## src/rtl/cache_fill_fsm_pkg.sv

```systemverilog
// Shared cache geometry, metadata field layout and fill-controller state encoding.
package cache_fill_fsm_pkg;
   localparam int unsigned ADDR_W      = 16;
   localparam int unsigned DATA_W      = 16;
   localparam int unsigned TAG_W       = 8;
   localparam int unsigned IDX_W       = 4;
   localparam int unsigned WORDS       = 8;
   localparam int unsigned NBLK        = 32;
   localparam int unsigned CNT_W       = 3;
   localparam int unsigned BLK_W       = 5;
   localparam int unsigned META_W      = 10;
   localparam int unsigned META_VALID  = 9;
   localparam int unsigned META_LRU    = 8;
   localparam int unsigned META_TAG_HI = 7;
   localparam int unsigned META_TAG_LO = 0;

   typedef logic [1:0] state_t;
   localparam state_t ST_IDLE   = 2'd0;
   localparam state_t ST_FILL   = 2'd1;
   localparam state_t ST_TAG_WR = 2'd2;

   // A freshly filled line is valid and most recently used.
   function automatic logic [META_W-1:0] meta_entry(input logic [TAG_W-1:0] tag);
      logic [META_W-1:0] e;
      e = '0;
      e[META_VALID] = 1'b1;
      e[META_LRU] = 1'b1;
      e[META_TAG_HI:META_TAG_LO] = tag;
      return e;
   endfunction
endpackage

```

## src/rtl/cache_fill_fsm_if.sv

```systemverilog
// Miss request, memory read bus, and data/metadata array write ports of the fill controller.
interface cache_fill_fsm_if;
   import cache_fill_fsm_pkg::*;

   logic                miss_detected;
   logic [ADDR_W-1:0]   miss_address;
   logic                victim_way;
   logic                mem_en;
   logic [ADDR_W-1:0]   mem_addr;
   logic                mem_data_valid;
   logic [DATA_W-1:0]   mem_data;
   logic                data_we;
   logic [NBLK-1:0]     data_block_en;
   logic [WORDS-1:0]    data_word_en;
   logic [DATA_W-1:0]   data_out;
   logic                meta_we;
   logic [NBLK-1:0]     meta_block_en;
   logic [META_W-1:0]   meta_out;
   logic                busy;
   logic                fill_done;

   modport master (
      input  miss_detected, miss_address, victim_way, mem_data_valid, mem_data,
      output mem_en, mem_addr, data_we, data_block_en, data_word_en, data_out,
      output meta_we, meta_block_en, meta_out, busy, fill_done
   );

   modport slave (
      output miss_detected, miss_address, victim_way, mem_data_valid, mem_data,
      input  mem_en, mem_addr, data_we, data_block_en, data_word_en, data_out,
      input  meta_we, meta_block_en, meta_out, busy, fill_done
   );
endinterface

```

## src/rtl/cache_fill_fsm_fill_counter.sv

```systemverilog
// 3-bit word counter with clear and a sticky flag set when the count wraps past the last word.
module cache_fill_fsm_fill_counter
   import cache_fill_fsm_pkg::*;
(
   input  logic             clk,
   input  logic             rst,
   input  logic             clr,
   input  logic             en,
   output logic [CNT_W-1:0] cnt,
   output logic             done
);
   logic [CNT_W-1:0] cnt_q, cnt_d;
   logic             done_q, done_d;

   always_comb begin
      cnt_d  = cnt_q;
      done_d = done_q;
      if (clr) begin
         cnt_d  = '0;
         done_d = 1'b0;
      end else if (en && !done_q) begin
         cnt_d = cnt_q + 1'b1;
         if (cnt_q == '1) done_d = 1'b1;
      end
   end

   always_ff @(posedge clk or negedge rst) begin
      if (!rst) begin
         cnt_q  <= '0;
         done_q <= 1'b0;
      end else begin
         cnt_q  <= cnt_d;
         done_q <= done_d;
      end
   end

   assign cnt  = cnt_q;
   assign done = done_q;
endmodule

```

## src/rtl/cache_fill_fsm.sv

```systemverilog
// Cache miss fill controller: streams an 8-word block from memory into the data array,
// then writes the new metadata entry for that block.
module cache_fill_fsm
   import cache_fill_fsm_pkg::*;
(
   input logic             clk,
   input logic             rst,
   cache_fill_fsm_if.master bus
);
   state_t             state_q, state_d;
   logic [TAG_W-1:0]   tag_q, tag_d;
   logic [IDX_W-1:0]   idx_q, idx_d;
   logic               way_q, way_d;
   logic [CNT_W-1:0]   issue_cnt, recv_cnt;
   logic               issue_done, recv_done;
   logic               cnt_clr, issue_en, recv_en;
   logic [BLK_W-1:0]   blk;
   logic               unused_offset;

   cache_fill_fsm_fill_counter u_issue_cnt (
      .clk (clk), .rst (rst), .clr (cnt_clr), .en (issue_en),
      .cnt (issue_cnt), .done (issue_done)
   );

   cache_fill_fsm_fill_counter u_recv_cnt (
      .clk (clk), .rst (rst), .clr (cnt_clr), .en (recv_en),
      .cnt (recv_cnt), .done (recv_done)
   );

   always_comb begin
      state_d  = state_q;
      tag_d    = tag_q;
      idx_d    = idx_q;
      way_d    = way_q;
      cnt_clr  = 1'b0;
      issue_en = (state_q == ST_FILL) && !issue_done;
      recv_en  = (state_q == ST_FILL) && bus.mem_data_valid && !recv_done;
      case (state_q)
         ST_IDLE: begin
            if (bus.miss_detected) begin
               tag_d   = bus.miss_address[15:8];
               idx_d   = bus.miss_address[7:4];
               way_d   = bus.victim_way;
               cnt_clr = 1'b1;
               state_d = ST_FILL;
            end
         end
         ST_FILL:   if (recv_en && recv_cnt == '1) state_d = ST_TAG_WR;
         ST_TAG_WR: state_d = ST_IDLE;
         default:   state_d = ST_IDLE;
      endcase
   end

   always_ff @(posedge clk or negedge rst) begin
      if (!rst) begin
         state_q <= ST_IDLE;
         tag_q   <= '0;
         idx_q   <= '0;
         way_q   <= 1'b0;
      end else begin
         state_q <= state_d;
         tag_q   <= tag_d;
         idx_q   <= idx_d;
         way_q   <= way_d;
      end
   end

   // Every output is gated by its strobe so the whole bus reads zero outside an active fill.
   always_comb begin
      blk               = {idx_q, way_q};
      unused_offset     = ^bus.miss_address[3:0];
      bus.mem_en        = issue_en;
      bus.mem_addr      = issue_en ? {tag_q, idx_q, issue_cnt, 1'b0} : '0;
      bus.data_we       = recv_en;
      bus.data_word_en  = recv_en ? (WORDS'(1) << recv_cnt) : '0;
      bus.data_block_en = recv_en ? (NBLK'(1) << blk) : '0;
      bus.data_out      = recv_en ? bus.mem_data : '0;
      bus.meta_we       = (state_q == ST_TAG_WR);
      bus.meta_block_en = bus.meta_we ? (NBLK'(1) << blk) : '0;
      bus.meta_out      = bus.meta_we ? meta_entry(tag_q) : '0;
      bus.fill_done     = bus.meta_we;
      bus.busy          = (state_q != ST_IDLE);
   end
endmodule

```

## src/flat_wrapper.sv

```systemverilog
// flat-port wrapper written by rule: the top's interface ports become plain ports
module cache_fill_fsm_flat import cache_fill_fsm_pkg::*;
  (clk, rst, bus_miss_detected, bus_miss_address, bus_victim_way, bus_mem_data_valid, bus_mem_data, bus_mem_en, bus_mem_addr, bus_data_we, bus_data_block_en, bus_data_word_en, bus_data_out, bus_meta_we, bus_meta_block_en, bus_meta_out, bus_busy, bus_fill_done);
  cache_fill_fsm_if bus_i ();
  input logic clk;
  input logic rst;
  input wire logic [$bits(bus_i.miss_detected)-1:0] bus_miss_detected;
  input wire logic [$bits(bus_i.miss_address)-1:0] bus_miss_address;
  input wire logic [$bits(bus_i.victim_way)-1:0] bus_victim_way;
  input wire logic [$bits(bus_i.mem_data_valid)-1:0] bus_mem_data_valid;
  input wire logic [$bits(bus_i.mem_data)-1:0] bus_mem_data;
  output wire logic [$bits(bus_i.mem_en)-1:0] bus_mem_en;
  output wire logic [$bits(bus_i.mem_addr)-1:0] bus_mem_addr;
  output wire logic [$bits(bus_i.data_we)-1:0] bus_data_we;
  output wire logic [$bits(bus_i.data_block_en)-1:0] bus_data_block_en;
  output wire logic [$bits(bus_i.data_word_en)-1:0] bus_data_word_en;
  output wire logic [$bits(bus_i.data_out)-1:0] bus_data_out;
  output wire logic [$bits(bus_i.meta_we)-1:0] bus_meta_we;
  output wire logic [$bits(bus_i.meta_block_en)-1:0] bus_meta_block_en;
  output wire logic [$bits(bus_i.meta_out)-1:0] bus_meta_out;
  output wire logic [$bits(bus_i.busy)-1:0] bus_busy;
  output wire logic [$bits(bus_i.fill_done)-1:0] bus_fill_done;
  assign bus_i.miss_detected = bus_miss_detected;
  assign bus_i.miss_address = bus_miss_address;
  assign bus_i.victim_way = bus_victim_way;
  assign bus_i.mem_data_valid = bus_mem_data_valid;
  assign bus_i.mem_data = bus_mem_data;
  assign bus_mem_en = bus_i.mem_en;
  assign bus_mem_addr = bus_i.mem_addr;
  assign bus_data_we = bus_i.data_we;
  assign bus_data_block_en = bus_i.data_block_en;
  assign bus_data_word_en = bus_i.data_word_en;
  assign bus_data_out = bus_i.data_out;
  assign bus_meta_we = bus_i.meta_we;
  assign bus_meta_block_en = bus_i.meta_block_en;
  assign bus_meta_out = bus_i.meta_out;
  assign bus_busy = bus_i.busy;
  assign bus_fill_done = bus_i.fill_done;
  cache_fill_fsm u_core (.clk(clk), .rst(rst), .bus(bus_i));
endmodule
```

## config.mk

```make
export PLATFORM = asap7
export DESIGN_NAME = cache_fill_fsm_flat
export DESIGN_NICKNAME = d
export VERILOG_FILES = /design/src/rtl/cache_fill_fsm_pkg.sv /design/src/rtl/cache_fill_fsm_if.sv /design/src/rtl/cache_fill_fsm_fill_counter.sv /design/src/rtl/cache_fill_fsm.sv /design/src/flat_wrapper.sv
export SDC_FILE = /design/constraint.sdc
export NUM_CORES = 1
export LEC_CHECK = 0
export BUFFER_PORTS_ARGS = -buffer_cell BUFx2_ASAP7_75t_R
export CORE_ASPECT_RATIO = 1.25
export CORE_MARGIN = 1
export CORE_UTILIZATION = 48
export CORNER = WC
export DETAILED_ROUTE_END_ITERATION = 7
export GPL_ROUTABILITY_DRIVEN = 1
export PLACE_DENSITY = 0.87
export SYNTH_ARGS = -nofsm -noshare
export SYNTH_HDL_FRONTEND = slang
export SYNTH_SLANG_ARGS = --single-unit
```

## constraint.sdc

```tcl
# times in ps, capacitances in fF
create_clock -name clk -period 870 [get_ports clk]
set_input_delay 87 -clock clk [delete_from_list [all_inputs] [get_ports clk]]
set_output_delay 87 -clock clk [all_outputs]
set_load 5 [all_outputs]
```

==> After elaboration in Yosys (flattened, before gate mapping) <==
Cells that the tools add are included.
W data, S select, Z words.
{ "word_totals": {"in_bits": 37, "regBits": 23, "output_inout_bits": 119} }
{ "classes": {"shifts": 2, "eq_ne": 6, "n_mux": 21, "reduce_logical": 18, "add_sub_neg": 2} }
{ "ops": {"columns": ["operator", "count"], "rows": [
  ["$mux W32", 2],
  ["$mux W16", 2],
  ["$shl A1 B5 Y32 const A", 1],
  ["$mux W3", 4],
  ["$mux W10", 1],
  ["$reduce_bool A2 Y1", 5],
  ["$mux W1", 8],
  ["$mux W8", 1],
  ["$reduce_and A2 Y1", 4],
  ["$shl A1 B3 Y8 const A", 1],
  ["$add A3 B1 Y3 const B", 2],
  ["$eq A3 B3 Y1 const B", 2],
  ["$logic_and A1 B1 Y1", 6],
  ["$mux W2", 2],
  ["$ne A2 B2 Y1 const B", 2],
  ["$pmux W2 S2", 1],
  ["$eq A2 B1 Y1 const B", 1],
  ["$eq A2 B2 Y1 const B", 1],
  ["$logic_not A1 Y1", 2],
  ["$logic_not A2 Y1", 1]
]} }

==> Logic depth before layout (Yosys ltp) <==
Gate-level depths: netlist (run 1).
{ "logic_depth": {"depth_word": 6, "mapped_depth": 6} }

==> Hierarchy <==
From an unflattened synthesis (run 1), not the netlist that was laid out.
{ "unflattened": {"cells_unflattened": 278, "hier_area_um2": 31.391} }
{ "modules_own_cells": {"columns": ["mod", "cells_each", "area_per_inst_um2", "n_inst", "seq_area_each_um2"], "rows": [
  ["cache_fill_fsm", 232, 25.034, 1, 5.686],
  ["cache_fill_fsm_fill_counter", 23, 3.178, 2, 1.516]
]} }

==> Worst setup path after synthesis (run 1) <==
Ideal clock, no wire load.
{ "synth_timing": {"kind": "flip-flop to output port", "start": "register u_core.state_q[1]", "end": "output port bus_meta_block_en[11]", "stages_incl_launch_ff": 5, "arrival_ps": 338.8, "setup_slack_ps": 444.2, "t_required_ps": 783.0, "path_buffers": 1, "cell_sequence": "DFFASRHQNx1 -> INVx2 -> AND3x1 -> BUFx2 -> AND3x1"} }
{ "synth_between": {"elab_chain_len": 2} }
{ "synth_rtl": {"columns": ["element", "line_no", "text"], "rows": [
  ["start, declared", "cache_fill_fsm.sv:10", "state_t state_q, state_d;"],
  ["start signal, assigned", "cache_fill_fsm.sv:61", "state_q <= state_d;"],
  ["$eq A2 B2 Y1", "cache_fill_fsm.sv:78", "bus.meta_we = (state_q == ST_TAG_WR);"],
  ["$mux W32", "cache_fill_fsm.sv:79", "bus.meta_block_en = bus.meta_we ? (NBLK'(1) << blk) : '0;"],
  ["end, declared", "flat_wrapper.sv:19", "output wire logic [$bits(bus_i.meta_block_en)-1:0] bus_meta_block_en;"]
]} }
No other way between the ends.

==> Final worst setup path (run 1) <==
{ "layout_timing": {"start": "register u_core.idx_q[3]", "end": "output port bus_data_block_en[3]"} }
{ "layout_between": {"elab_chain_len": 2} }
{ "layout_rtl": {"columns": ["element", "line_no", "text"], "rows": [
  ["start, declared", "cache_fill_fsm.sv:12", "logic [IDX_W-1:0] idx_q, idx_d;"],
  ["start signal, assigned", "cache_fill_fsm.sv:63", "idx_q <= idx_d;"],
  ["$shl A1 B5 Y32", "cache_fill_fsm.sv:76", "bus.data_block_en = recv_en ? (NBLK'(1) << blk) : '0;"],
  ["$mux W32", "cache_fill_fsm.sv:76", null],
  ["end, declared", "flat_wrapper.sv:15", "output wire logic [$bits(bus_i.data_block_en)-1:0] bus_data_block_en;"]
]} }
No other way between the ends.

==> impl_metrics.csv, run 1 <==
group,metric,value,unit
yosys,synth-seq-cells,23,
yosys,synth.cell_area,29.4,um^2
clock_network,cts_buffer_depth,2,
die,die_y,10.7,um
power,power.density,5310,nW/um^2
yosys,yosysUniqueCellTypes,33,
critical_path,r2r_start,"u_core.state_q[0]",
sta,clock_skew,6.07,ps
sta,fmax,1.46,GHz
die,ios,156,
drt,drt_iter0_markers,88,
clock_network,postCtsSetupBuffers,0,
place,hpwl,644,um
yosys,synth_area_leaders,"DFFASRHQNx1, NOR2x1, AND3x1",
global_routing,grt_max_degree,41,
yosys,yosysSeqAreaShare,0.297,
worst_hold_path,hold_path.class,"input port to async pin",
yosys,yosys.area_share.simple,0.501,
sta,tns,0,ps
clock_network,insertion_delay,71,ps
critical_path,reg2reg_setup_slack,417,ps
sta,rsz0062_at_grt,"no",
final_layout,final_nets,428,
global_routing,grt_pass1_wl,1250,um
clock_network,cts_root_buf,"BUFx2",
power,p_leak,0.550,uW
sta,drv_slew,0,
critical_path,cp_data_required_time,783,ps
clock_network,clk_pin_slew,59,ps
clock_network,h-tree-depth,1,
die,initial_core_util,0.488,
critical_path,crit_type,"register to output pin",
final_layout,fill_cells,360,
yosys,avgSynthCellArea,0.121,um^2
final_layout,utilization,0.676,
power,irDropWorstVdd,0.00128,V
drt,drc,0,
clock_network,cts_buffers,3,
place,portBuffers,150,
sta,max-slew-margin-rel,0.213,
drt,finalWirelength,804,um
final_layout,antennaDiodeCount,0,
global_routing,grt_pass1_vias,2669,
critical_path,cp.arrival,596,ps
clock_network,cts.sinks,23,
sta,hold_slack,27.5,ps
clock_network,cts_tree,"done",
yosys,yosysTopAreaCellShare,0.297,
drt,dr.pass1.iters,4,
drt,routedWlPerCell,1.77,um
die,fp-row-count,32,
sta,period_share,0.785,
critical_path,ff2ff_path_depth,4,
yosys,synth_xor_area_frac,0.0114,
critical_path,worst-path-max-fanout,19,
clock_network,ctsResizeCount,0,
outcome,status,"completed",
die,die_area,96.6,um^2
critical_path,cp-start-kind,"register",
yosys,yosysTopAreaCell,"DFFASRHQNx1",
yosys,synth_cells,242,
drt,vias,2901,
drt,drt-vias-per-instance,6.39,
sta,setup_viol,0,
clock_network,holdBufCountCts,0,
die,core-area,60.2,um^2
yosys,synth_compound_area_frac,0.0641,
yosys,yosysWarnings,1,
final_layout,drive_above_1_share,0.521,
global_routing,track_usage,0.0984,
final_layout,syn_to_final_growth,38.6,%
critical_path,crit_path_end_kind,"output pin",
sta,period_needed,683,ps
drt,ant_nets,0,
global_routing,grt_overflow,0,
final_layout,layout_commonest_cell,"BUFx2",
place,gp_congestion,0.571,
sta,max_slew.worst_pin.slew,252,ps
sta,hold_violations,0,
critical_path,reg2reg_to,"u_core.u_issue_cnt.cnt[0]",
final_layout,layout_common_cells,"BUFx2, NOR2x1, AND3x1",
yosys,synth_comb_area_leader,"simple AND/OR/NAND/NOR gates",
yosys,synthAdderAreaFrac,0,
power,total_power,216,uW
die,die_w,8.99,um
run,maxCapViolations,0,
-- registers in the layout, indices dropped and copies added, names as in the netlist --
register                 cells
u_core.u_recv_cnt.cnt        3
u_core.u_recv_cnt.done       1
u_core.u_issue_cnt.done      1
u_core.idx_q                 4
u_core.tag_q                 8
u_core.state_q               2
u_core.u_issue_cnt.cnt       3
u_core.way_q                 1
-- cells in the mapped netlist (all sizes together) --
| cell type | number |
|---|---|
| AND3 | 41 |
| NOR2 | 38 |
| BUF | 31 |
| AND2 | 26 |
| DFFASRHQN | 23 |
| AND4 | 21 |
| AND5 | 17 |
| AO21 | 15 |
| INV | 14 |
| AOI21 | 3 |
| NAND2 | 3 |
| NAND3 | 1 |
| OA21 | 1 |
| OAI21 | 1 |
| OR2 | 1 |
| OR3 | 1 |
| OR5 | 1 |
| TIEHI | 1 |
| TIELO | 1 |
| XNOR2 | 1 |
| XOR2 | 1 |
-- where the power goes --
part           switching (uW)  internal, uW
Clock                    7.24          3.66
Combinational            90.9          50.4
Sequential               22.2          40.8
Total                     120          94.9
-- cell type report --
class                   count  area (um^2)  area share
flip-flops and latches     23         8.72       0.214
tie cells                  24         1.05      0.0258
clock buffers               4        0.292     0.00717
well taps                  64         1.87      0.0459
multi-input cells         172         16.9       0.416
inverters                  14        0.685      0.0168
repair buffers            153         11.2       0.274
-- worst max-delay path: stages (launching register included) --
cell and delay, ps:
DFFASRHQNx1 180, INVx1 108, NOR2x1 110, AND3x4 79, BUFx2 43
-- metrics by stage --
stage	setup WS [ps]	instances	cell area, um^2
final	187	454	40.7
after global routing	164	454	40.7
after CTS	197	454	40.7
after detailed placement	288	450	40.4
after global placement	293	450	40.4
after floorplan	444	264	30.3
-- metal layers --
| layer | GRT usage | wire [um] | vias up |
|---|---|---|---|
| M4 | 0.0503 | 123 | 79 |
| M3 | 0.193 | 365 | 260 |
| M1 | - | - | 1106 |
| M5 | 0.0295 | 57 | 0 |
| M6 | 0 | 0 | 0 |
| M2 | 0.210 | 257 | 1456 |
| M7 | 0 | 0 | - |
-- worst max-delay path by stage --
| stage | from | to | slack, ps | depth (start not counted) |
|---|---|---|---|---|
| after global placement | u_core.idx_q[3] | bus_data_block_en[3] | 293 | 4 |
| after global routing | u_core.idx_q[3] | bus_data_block_en[3] | 164 | 4 |
| after CTS | u_core.idx_q[3] | bus_data_block_en[3] | 197 | 4 |
| after floorplan | u_core.state_q[1] | bus_meta_block_en[11] | 444 | 4 |
| after detailed placement | u_core.idx_q[3] | bus_data_block_en[3] | 288 | 4 |
| final | u_core.idx_q[3] | bus_data_block_en[3] | 187 | 4 |
-- cell families after synthesis --
logic type / count (synthesis)
XOR/XNOR: 2
flip-flops: 23
AND/OR/NAND/NOR: 150
other: 2
AO/OA/AOI/OAI: 20
buffers and inverters: 45
Note: power is estimated with default switching activity, not from simulation.
==> run 2: changes to the inputs <==
--- a/config.mk
+++ b/config.mk
@@ -8,11 +8,11 @@
 export BUFFER_PORTS_ARGS = -buffer_cell BUFx2_ASAP7_75t_R
 export CORE_ASPECT_RATIO = 1.25
 export CORE_MARGIN = 1
-export CORE_UTILIZATION = 48
+export CORE_UTILIZATION = 40
 export CORNER = WC
 export DETAILED_ROUTE_END_ITERATION = 7
 export GPL_ROUTABILITY_DRIVEN = 1
-export PLACE_DENSITY = 0.87
+export PLACE_DENSITY = 0.77
 export SYNTH_ARGS = -nofsm -noshare
 export SYNTH_HDL_FRONTEND = slang
 export SYNTH_SLANG_ARGS = --single-unit
==> constraint.sdc (replaced) <==
# times in ps, capacitances in fF
create_clock -name clk -period 550 [get_ports clk]
set_input_delay 55 -clock clk [delete_from_list [all_inputs] [get_ports clk]]
set_output_delay 55 -clock clk [all_outputs]
set_load 5 [all_outputs]
==> impl_metrics.csv, run 2 (synthesis gave the netlist of run 1 again) <==
group,metric,value,unit
run,maxCapViolations,0,
final_layout,utilization,0.588,
sta,period_needed,538,ps
critical_path,cpPeakStageDelay,143,ps
final_layout,multiInputGateArea,17.0,um^2
sta,setup_ws,12.4,ps
drt,drc,0,
die,ios,156,
critical_path,cpMaxStageDelayCell,"DFFASRHQNx1",
clock_network,h-tree-depth,1,
critical_path,cp_data_required_time,495,ps
sta,period_share,0.978,
sta,tns,0,ps
final_layout,layoutNonFillerInstCount,477,
final_layout,fill_cells,387,
final_layout,reg_top3,"u_core.tag_q x8, u_core.idx_q x4",
power,p_leak,0.573,uW
drt,routedWlPerCell,1.76,um
final_layout,largest_register_ffs,8,
outcome,status,"completed",
critical_path,cp-start-kind,"register",
drt,drt-vias-per-instance,6.12,
sta,drv_slew,0,
sta,fmax,1.86,GHz
clock_network,clk_pin_slew,63,ps
worst_hold_path,hold_path.class,"input port to async pin",
clock_network,cts_buffer_depth,2,
place,portBuffers,150,
sta,hold_violations,0,
global_routing,track_usage,0.0835,
final_layout,regArea,8.72,um^2
clock_network,cts_buffers,3,
sta,max_slew.worst_pin.slew,177,ps
clock_network,cts_tree,"done",
die,die_w,9.66,um
global_routing,grt_pass1_wl,1240,um
critical_path,worst-path-max-fanout,16,
drt,finalWirelength,839,um
final_layout,syn_to_final_growth,44.2,%
global_routing,grt_overflow,0,
clock_network,cts_root_buf,"BUFx2",
power,power.density,8330,nW/um^2
clock_network,insertion_delay,73,ps
place,gp_congestion,0.557,
final_layout,top_register,"u_core.tag_q",
place,placed_cells,461,
global_routing,grt_pass1_vias,2594,
critical_path,crit_type,"register to output pin",
critical_path,cp.arrival,483,ps
die,fp-row-count,35,
final_layout,drive_above_1_share,0.538,
power,irDropWorstVdd,0.00228,V
global_routing,grt_max_degree,26,
critical_path,crit_path_end_kind,"output pin",
die,die_y,11.6,um
final_layout,layout_commonest_cell,"BUFx2",
drt,dr.pass1.iters,3,
die,initial_core_util,0.408,
drt,vias,2919,
clock_network,postCtsSetupBuffers,0,
die,die_area,112,um^2
place,hpwl,654,um
place,dpl_worst_slack,101,ps
clock_network,ctsResizeCount,0,
drt,drt_iter0_markers,53,
drt,ant_nets,0,
sta,setup_viol,0,
final_layout,layout_common_cells,"BUFx2, NOR2x1, AND3x1",
final_layout,antennaDiodeCount,0,
sta,hold_slack,17.4,ps
critical_path,crit_path_cell_trace,"INVx2 -> AND3x1 -> AND4x1 -> BUFx2",
sta,max-slew-margin-rel,0.447,
clock_network,cts.sinks,23,
final_layout,final_nets,445,
sta,clock_skew,8.69,ps
die,core-area,72.0,um^2
-- run 2: cell types whose count changed in the layout (fill, tap and decap cells not counted) --
| cell | change |
|---|---|
| AND4x1 | +1 |
| BUFx3 | +3 |
| BUFx2 | +12 |
| BUFx10 | +1 |
-- run 2: path summary, 6_finish.rpt --
path,start,end,slack (ps),cells past startpoint
setup reg to reg,u_core.state_q[1],u_core.u_issue_cnt.cnt[0],110,5
hold / removal,rst,u_core.tag_q[7],17,2
hold reg to reg,u_core.u_issue_cnt.done,u_core.u_issue_cnt.done,82,1
setup / recovery,u_core.state_q[1],bus_meta_block_en[9],12,4
max in group asynchronous,rst,u_core.way_q,491,2
min in group clk,bus_miss_address[9],u_core.tag_q[1],25,3
-- run 2: routing by layer --
layer	global-route usage	wire [um]	vias up
M7	0	0	-
M6	0	0	0
M5	0.0302	53	0
M4	0.0408	125	80
M3	0.165	394	226
M2	0.174	264	1468
M1	-	-	1145
-- run 2: timing repair --
action                     CTS  global route
setup endpoints to repair    0            21
hold endpoints to repair    27             6
hold buffers                 5             6
-- run 2: layout make-up --
class                   instances  share of cell area
repair buffers                169               0.292
inverters                      14              0.0162
tie cells                      24              0.0248
multi-input cells             173               0.402
well taps                      70              0.0482
flip-flops and latches         23               0.206
clock buffers                   4             0.00999
-- run 2: stage by stage --
step | total power [uW] | instance area, um^2
global route | 365 | 42.3
floorplan | 297 | 30.3
global placement | 326 | 41.0
finish | 352 | 42.3
CTS | 351 | 41.8
detailed placement | 329 | 41.0
-- run 2: worst max-delay path, delay by kind of cell (launching register included) --
| family | cells | cell delay (ps) |
|---|---|---|
| flip-flops | 1 | 143 |
| AND/OR/NAND/NOR | 2 | 174 |
| buffers and inverters | 2 | 90 |
-- run 2: report_power, final --
| group | total (uW) | switching, uW | internal, uW |
|---|---|---|---|
| Clock | 22.1 | 11.7 | 10.4 |
| Combinational | 240 | 156 | 83.6 |
| Sequential | 90.0 | 25.4 | 64.6 |
| Total | 352 | 193 | 159 |
==> run 3: changes to the inputs <==
--- a/config.mk
+++ b/config.mk
@@ -5,10 +5,11 @@
 export SDC_FILE = /design/constraint.sdc
 export NUM_CORES = 1
 export LEC_CHECK = 0
+export ABC_AREA = 1
 export BUFFER_PORTS_ARGS = -buffer_cell BUFx2_ASAP7_75t_R
 export CORE_ASPECT_RATIO = 1.25
 export CORE_MARGIN = 1
-export CORE_UTILIZATION = 40
+export CORE_UTILIZATION = 42
 export CORNER = WC
 export DETAILED_ROUTE_END_ITERATION = 7
 export GPL_ROUTABILITY_DRIVEN = 1
==> impl_metrics.csv, run 3 <==
group,metric,value,unit
sta,period_needed,521,ps
die,core-area,77.7,um^2
global_routing,grt_pass1_wl,1360,um
final_layout,top_register,"u_core.tag_q",
global_routing,grt_max_degree,31,
yosys,yosysMostFrequentCell,"NOR2x1",
clock_network,clk_pin_slew,57,ps
critical_path,worst-path-max-fanout,12,
critical_path,crit_type,"register to output pin",
critical_path,reg2reg_setup_slack,83,ps
power,p_leak,0.596,uW
yosys,yosysSeqAreaShare,0.256,
die,die_area,121,um^2
yosys,yosys-top-cells-count,"NOR2x1, AND4x1, AND2x2",
die,die_w,10.1,um
global_routing,grt_overflow,0,
yosys,synth_xor_area_frac,0.00471,
final_layout,syn_to_final_growth,34.3,%
yosys,synth_compound_area_frac,0.0822,
die,ios,156,
critical_path,r2r_start,"u_core.state_q[0]",
run,maxCapViolations,0,
critical_path,path_buf_inv,2,
sta,hold_violations,0,
clock_network,cts_root_buf,"BUFx2",
global_routing,grt_pass1_vias,2855,
clock_network,postCtsSetupBuffers,0,
yosys,synth_flop_cell,"DFFASRHQNx1",
critical_path,crit_path_end_kind,"output pin",
yosys,yosysUniqueCellTypes,30,
drt,finalWirelength,876,um
drt,drt_iter0_markers,162,
yosys,synth_area_leaders,"DFFASRHQNx1, AND4x1, NOR2x1",
final_layout,layout_common_cells,"BUFx2, NOR2x1, AND4x1",
sta,max-slew-margin-rel,0.363,
die,initial_core_util,0.438,
sta,setup_viol,0,
critical_path,startpoint,"u_core.state_q[1]",
critical_path,cpPeakStageDelay,132,ps
drt,dr.pass1.iters,4,
clock_network,cts_tree,"done",
yosys,synth-async-reset-ratio,1.00,
drt,vias,3102,
yosys,yosysTopAreaCellShare,0.256,
place,gp_congestion,0.555,
final_layout,largest_register_ffs,8,
final_layout,drive_above_1_share,0.492,
sta,setup_ws,29.2,ps
final_layout,fill_cells,485,
die,fp-row-count,36,
drt,drc,0,
worst_hold_path,min_from,"bus_miss_address[14]",
power,total_power,385,uW
yosys,yosysTopAreaCell,"DFFASRHQNx1",
clock_network,insertion_delay,70,ps
final_layout,regArea,8.72,um^2
final_layout,layout_commonest_cell,"BUFx2",
sta,max_slew.worst_pin.slew,204,ps
yosys,synth-seq-cells,23,
final_layout,reg_top3,"u_core.tag_q x8, u_core.idx_q x4",
yosys,yosys.area_share.simple,0.518,
drt,drt-vias-per-instance,6.14,
sta,clock_skew,6.56,ps
worst_hold_path,hold_path.class,"input port to register",
critical_path,cpMaxStageDelayCell,"DFFASRHQNx1",
sta,tns,0,ps
critical_path,cp-start-kind,"register",
clock_network,cts_buffers,3,
sta,period_share,0.947,
yosys,avgSynthCellArea,0.120,um^2
global_routing,track_usage,0.0839,
yosys,synthAdderAreaFrac,0,
clock_network,h-tree-depth,1,
clock_network,cts_buffer_depth,2,
yosys,synth_comb_area_leader,"simple AND/OR/NAND/NOR gates",
sta,drv_slew,0,
drt,ant_nets,0,
critical_path,crit_path_cell_trace,"NOR2x1 -> INVx1 -> NOR3x1 -> BUFx2",
drt,routedWlPerCell,1.73,um
critical_path,path_delay_family,"buffers and inverters",
final_layout,multiInputGateArea,20.7,um^2
final_layout,final_nets,471,
outcome,status,"completed",
yosys,synth.cell_area,34.1,um^2
critical_path,cp.arrival,466,ps
yosys,synth_cells,283,
place,portBuffers,150,
final_layout,antennaDiodeCount,0,
clock_network,cts.sinks,23,
place,dpl_worst_slack,88.4,ps
final_layout,final_area,45.8,um^2
sta,fmax,1.92,GHz
place,post_dp_cell_area,45.3,um^2
yosys,yosysWarnings,1,
power,power.density,8410,nW/um^2
power,irDropWorstVdd,0.00200,V
die,die_y,12.1,um
critical_path,cp_data_required_time,495,ps
place,hpwl,698,um
sta,rsz0062_at_grt,"no",
[run 3: changes by cell type after synthesis, sizes merged, moves of 4 or more]
cell   before  now
BUF        31   35
AND3       41   23
AND2       26   33
NAND3       1    9
OAI21       1    8
INV        14   27
NAND2       3   12
AND5       17    0
NOR3        0    8
AND4       21   44
[run 3: logic make-up after synthesis]
group           count (synthesis)
simple gates                  169
buf+inv                        62
compound gates                 26
flops                          23
other cells                     2
xor+xnor                        1
[run 3: worst register-to-register path: stages (launching register included)]
cell and delay, ps:
DFFASRHQNx1 115, BUFx2 67, NAND3x2 100, INVx1 114, OAI22x1 39
[run 3: layout make-up]
| type | instances | share of cell area |
|---|---|---|
| inverter | 27 | 0.0284 |
| sequential | 23 | 0.191 |
| tie | 24 | 0.0229 |
| clock buffer | 4 | 0.00637 |
| timing repair buffer | 158 | 0.254 |
| multi-input combinational | 197 | 0.452 |
| tap | 72 | 0.0459 |
[run 3: report_power, final]
part	total [uW]	switching, uW	internal [uW]	leakage (uW)
registers	87.3	23.4	63.9	0.0528
logic	281	185	95.1	0.540
clock network	16.8	11.0	5.78	0.00377
total	385	219	165	0.596
[run 3: final timing paths]
kind,depth (start not counted),endpoint
max in group asynchronous,2,u_core.idx_q[2]
worst min register to register,1,u_core.u_recv_cnt.done
worst max-delay path,4,bus_meta_block_en[15]
min in group asynchronous,2,u_core.u_issue_cnt.cnt[1]
worst min-delay path,2,u_core.tag_q[6]
worst max register to register,4,u_core.u_recv_cnt.done
[run 3: per-stage QoR]
step | util | cells | hold WS (ps)
after global placement | 0.583 | 499 | 87.6
after global routing | 0.589 | 505 | 0.178
after detailed placement | 0.583 | 499 | 88.4
after CTS | 0.588 | 504 | 2.79
final | 0.589 | 505 | 3.70
after floorplan | - | 305 | 26.8
[run 3: timing repair]
item,CTS,global route
endpoints found under the hold margin,23,0
hold buffers,1,0
resized for setup,0,1
endpoints found under the setup margin,0,21
[run 3: layer usage]
metal  vias up  track usage  wire (um)
M1        1216            -          -
M2        1589        0.181        292
M3         228        0.161        404
M4          69       0.0405        129
M5           0       0.0299         49
M6           0            0          0
M7           -            0          0
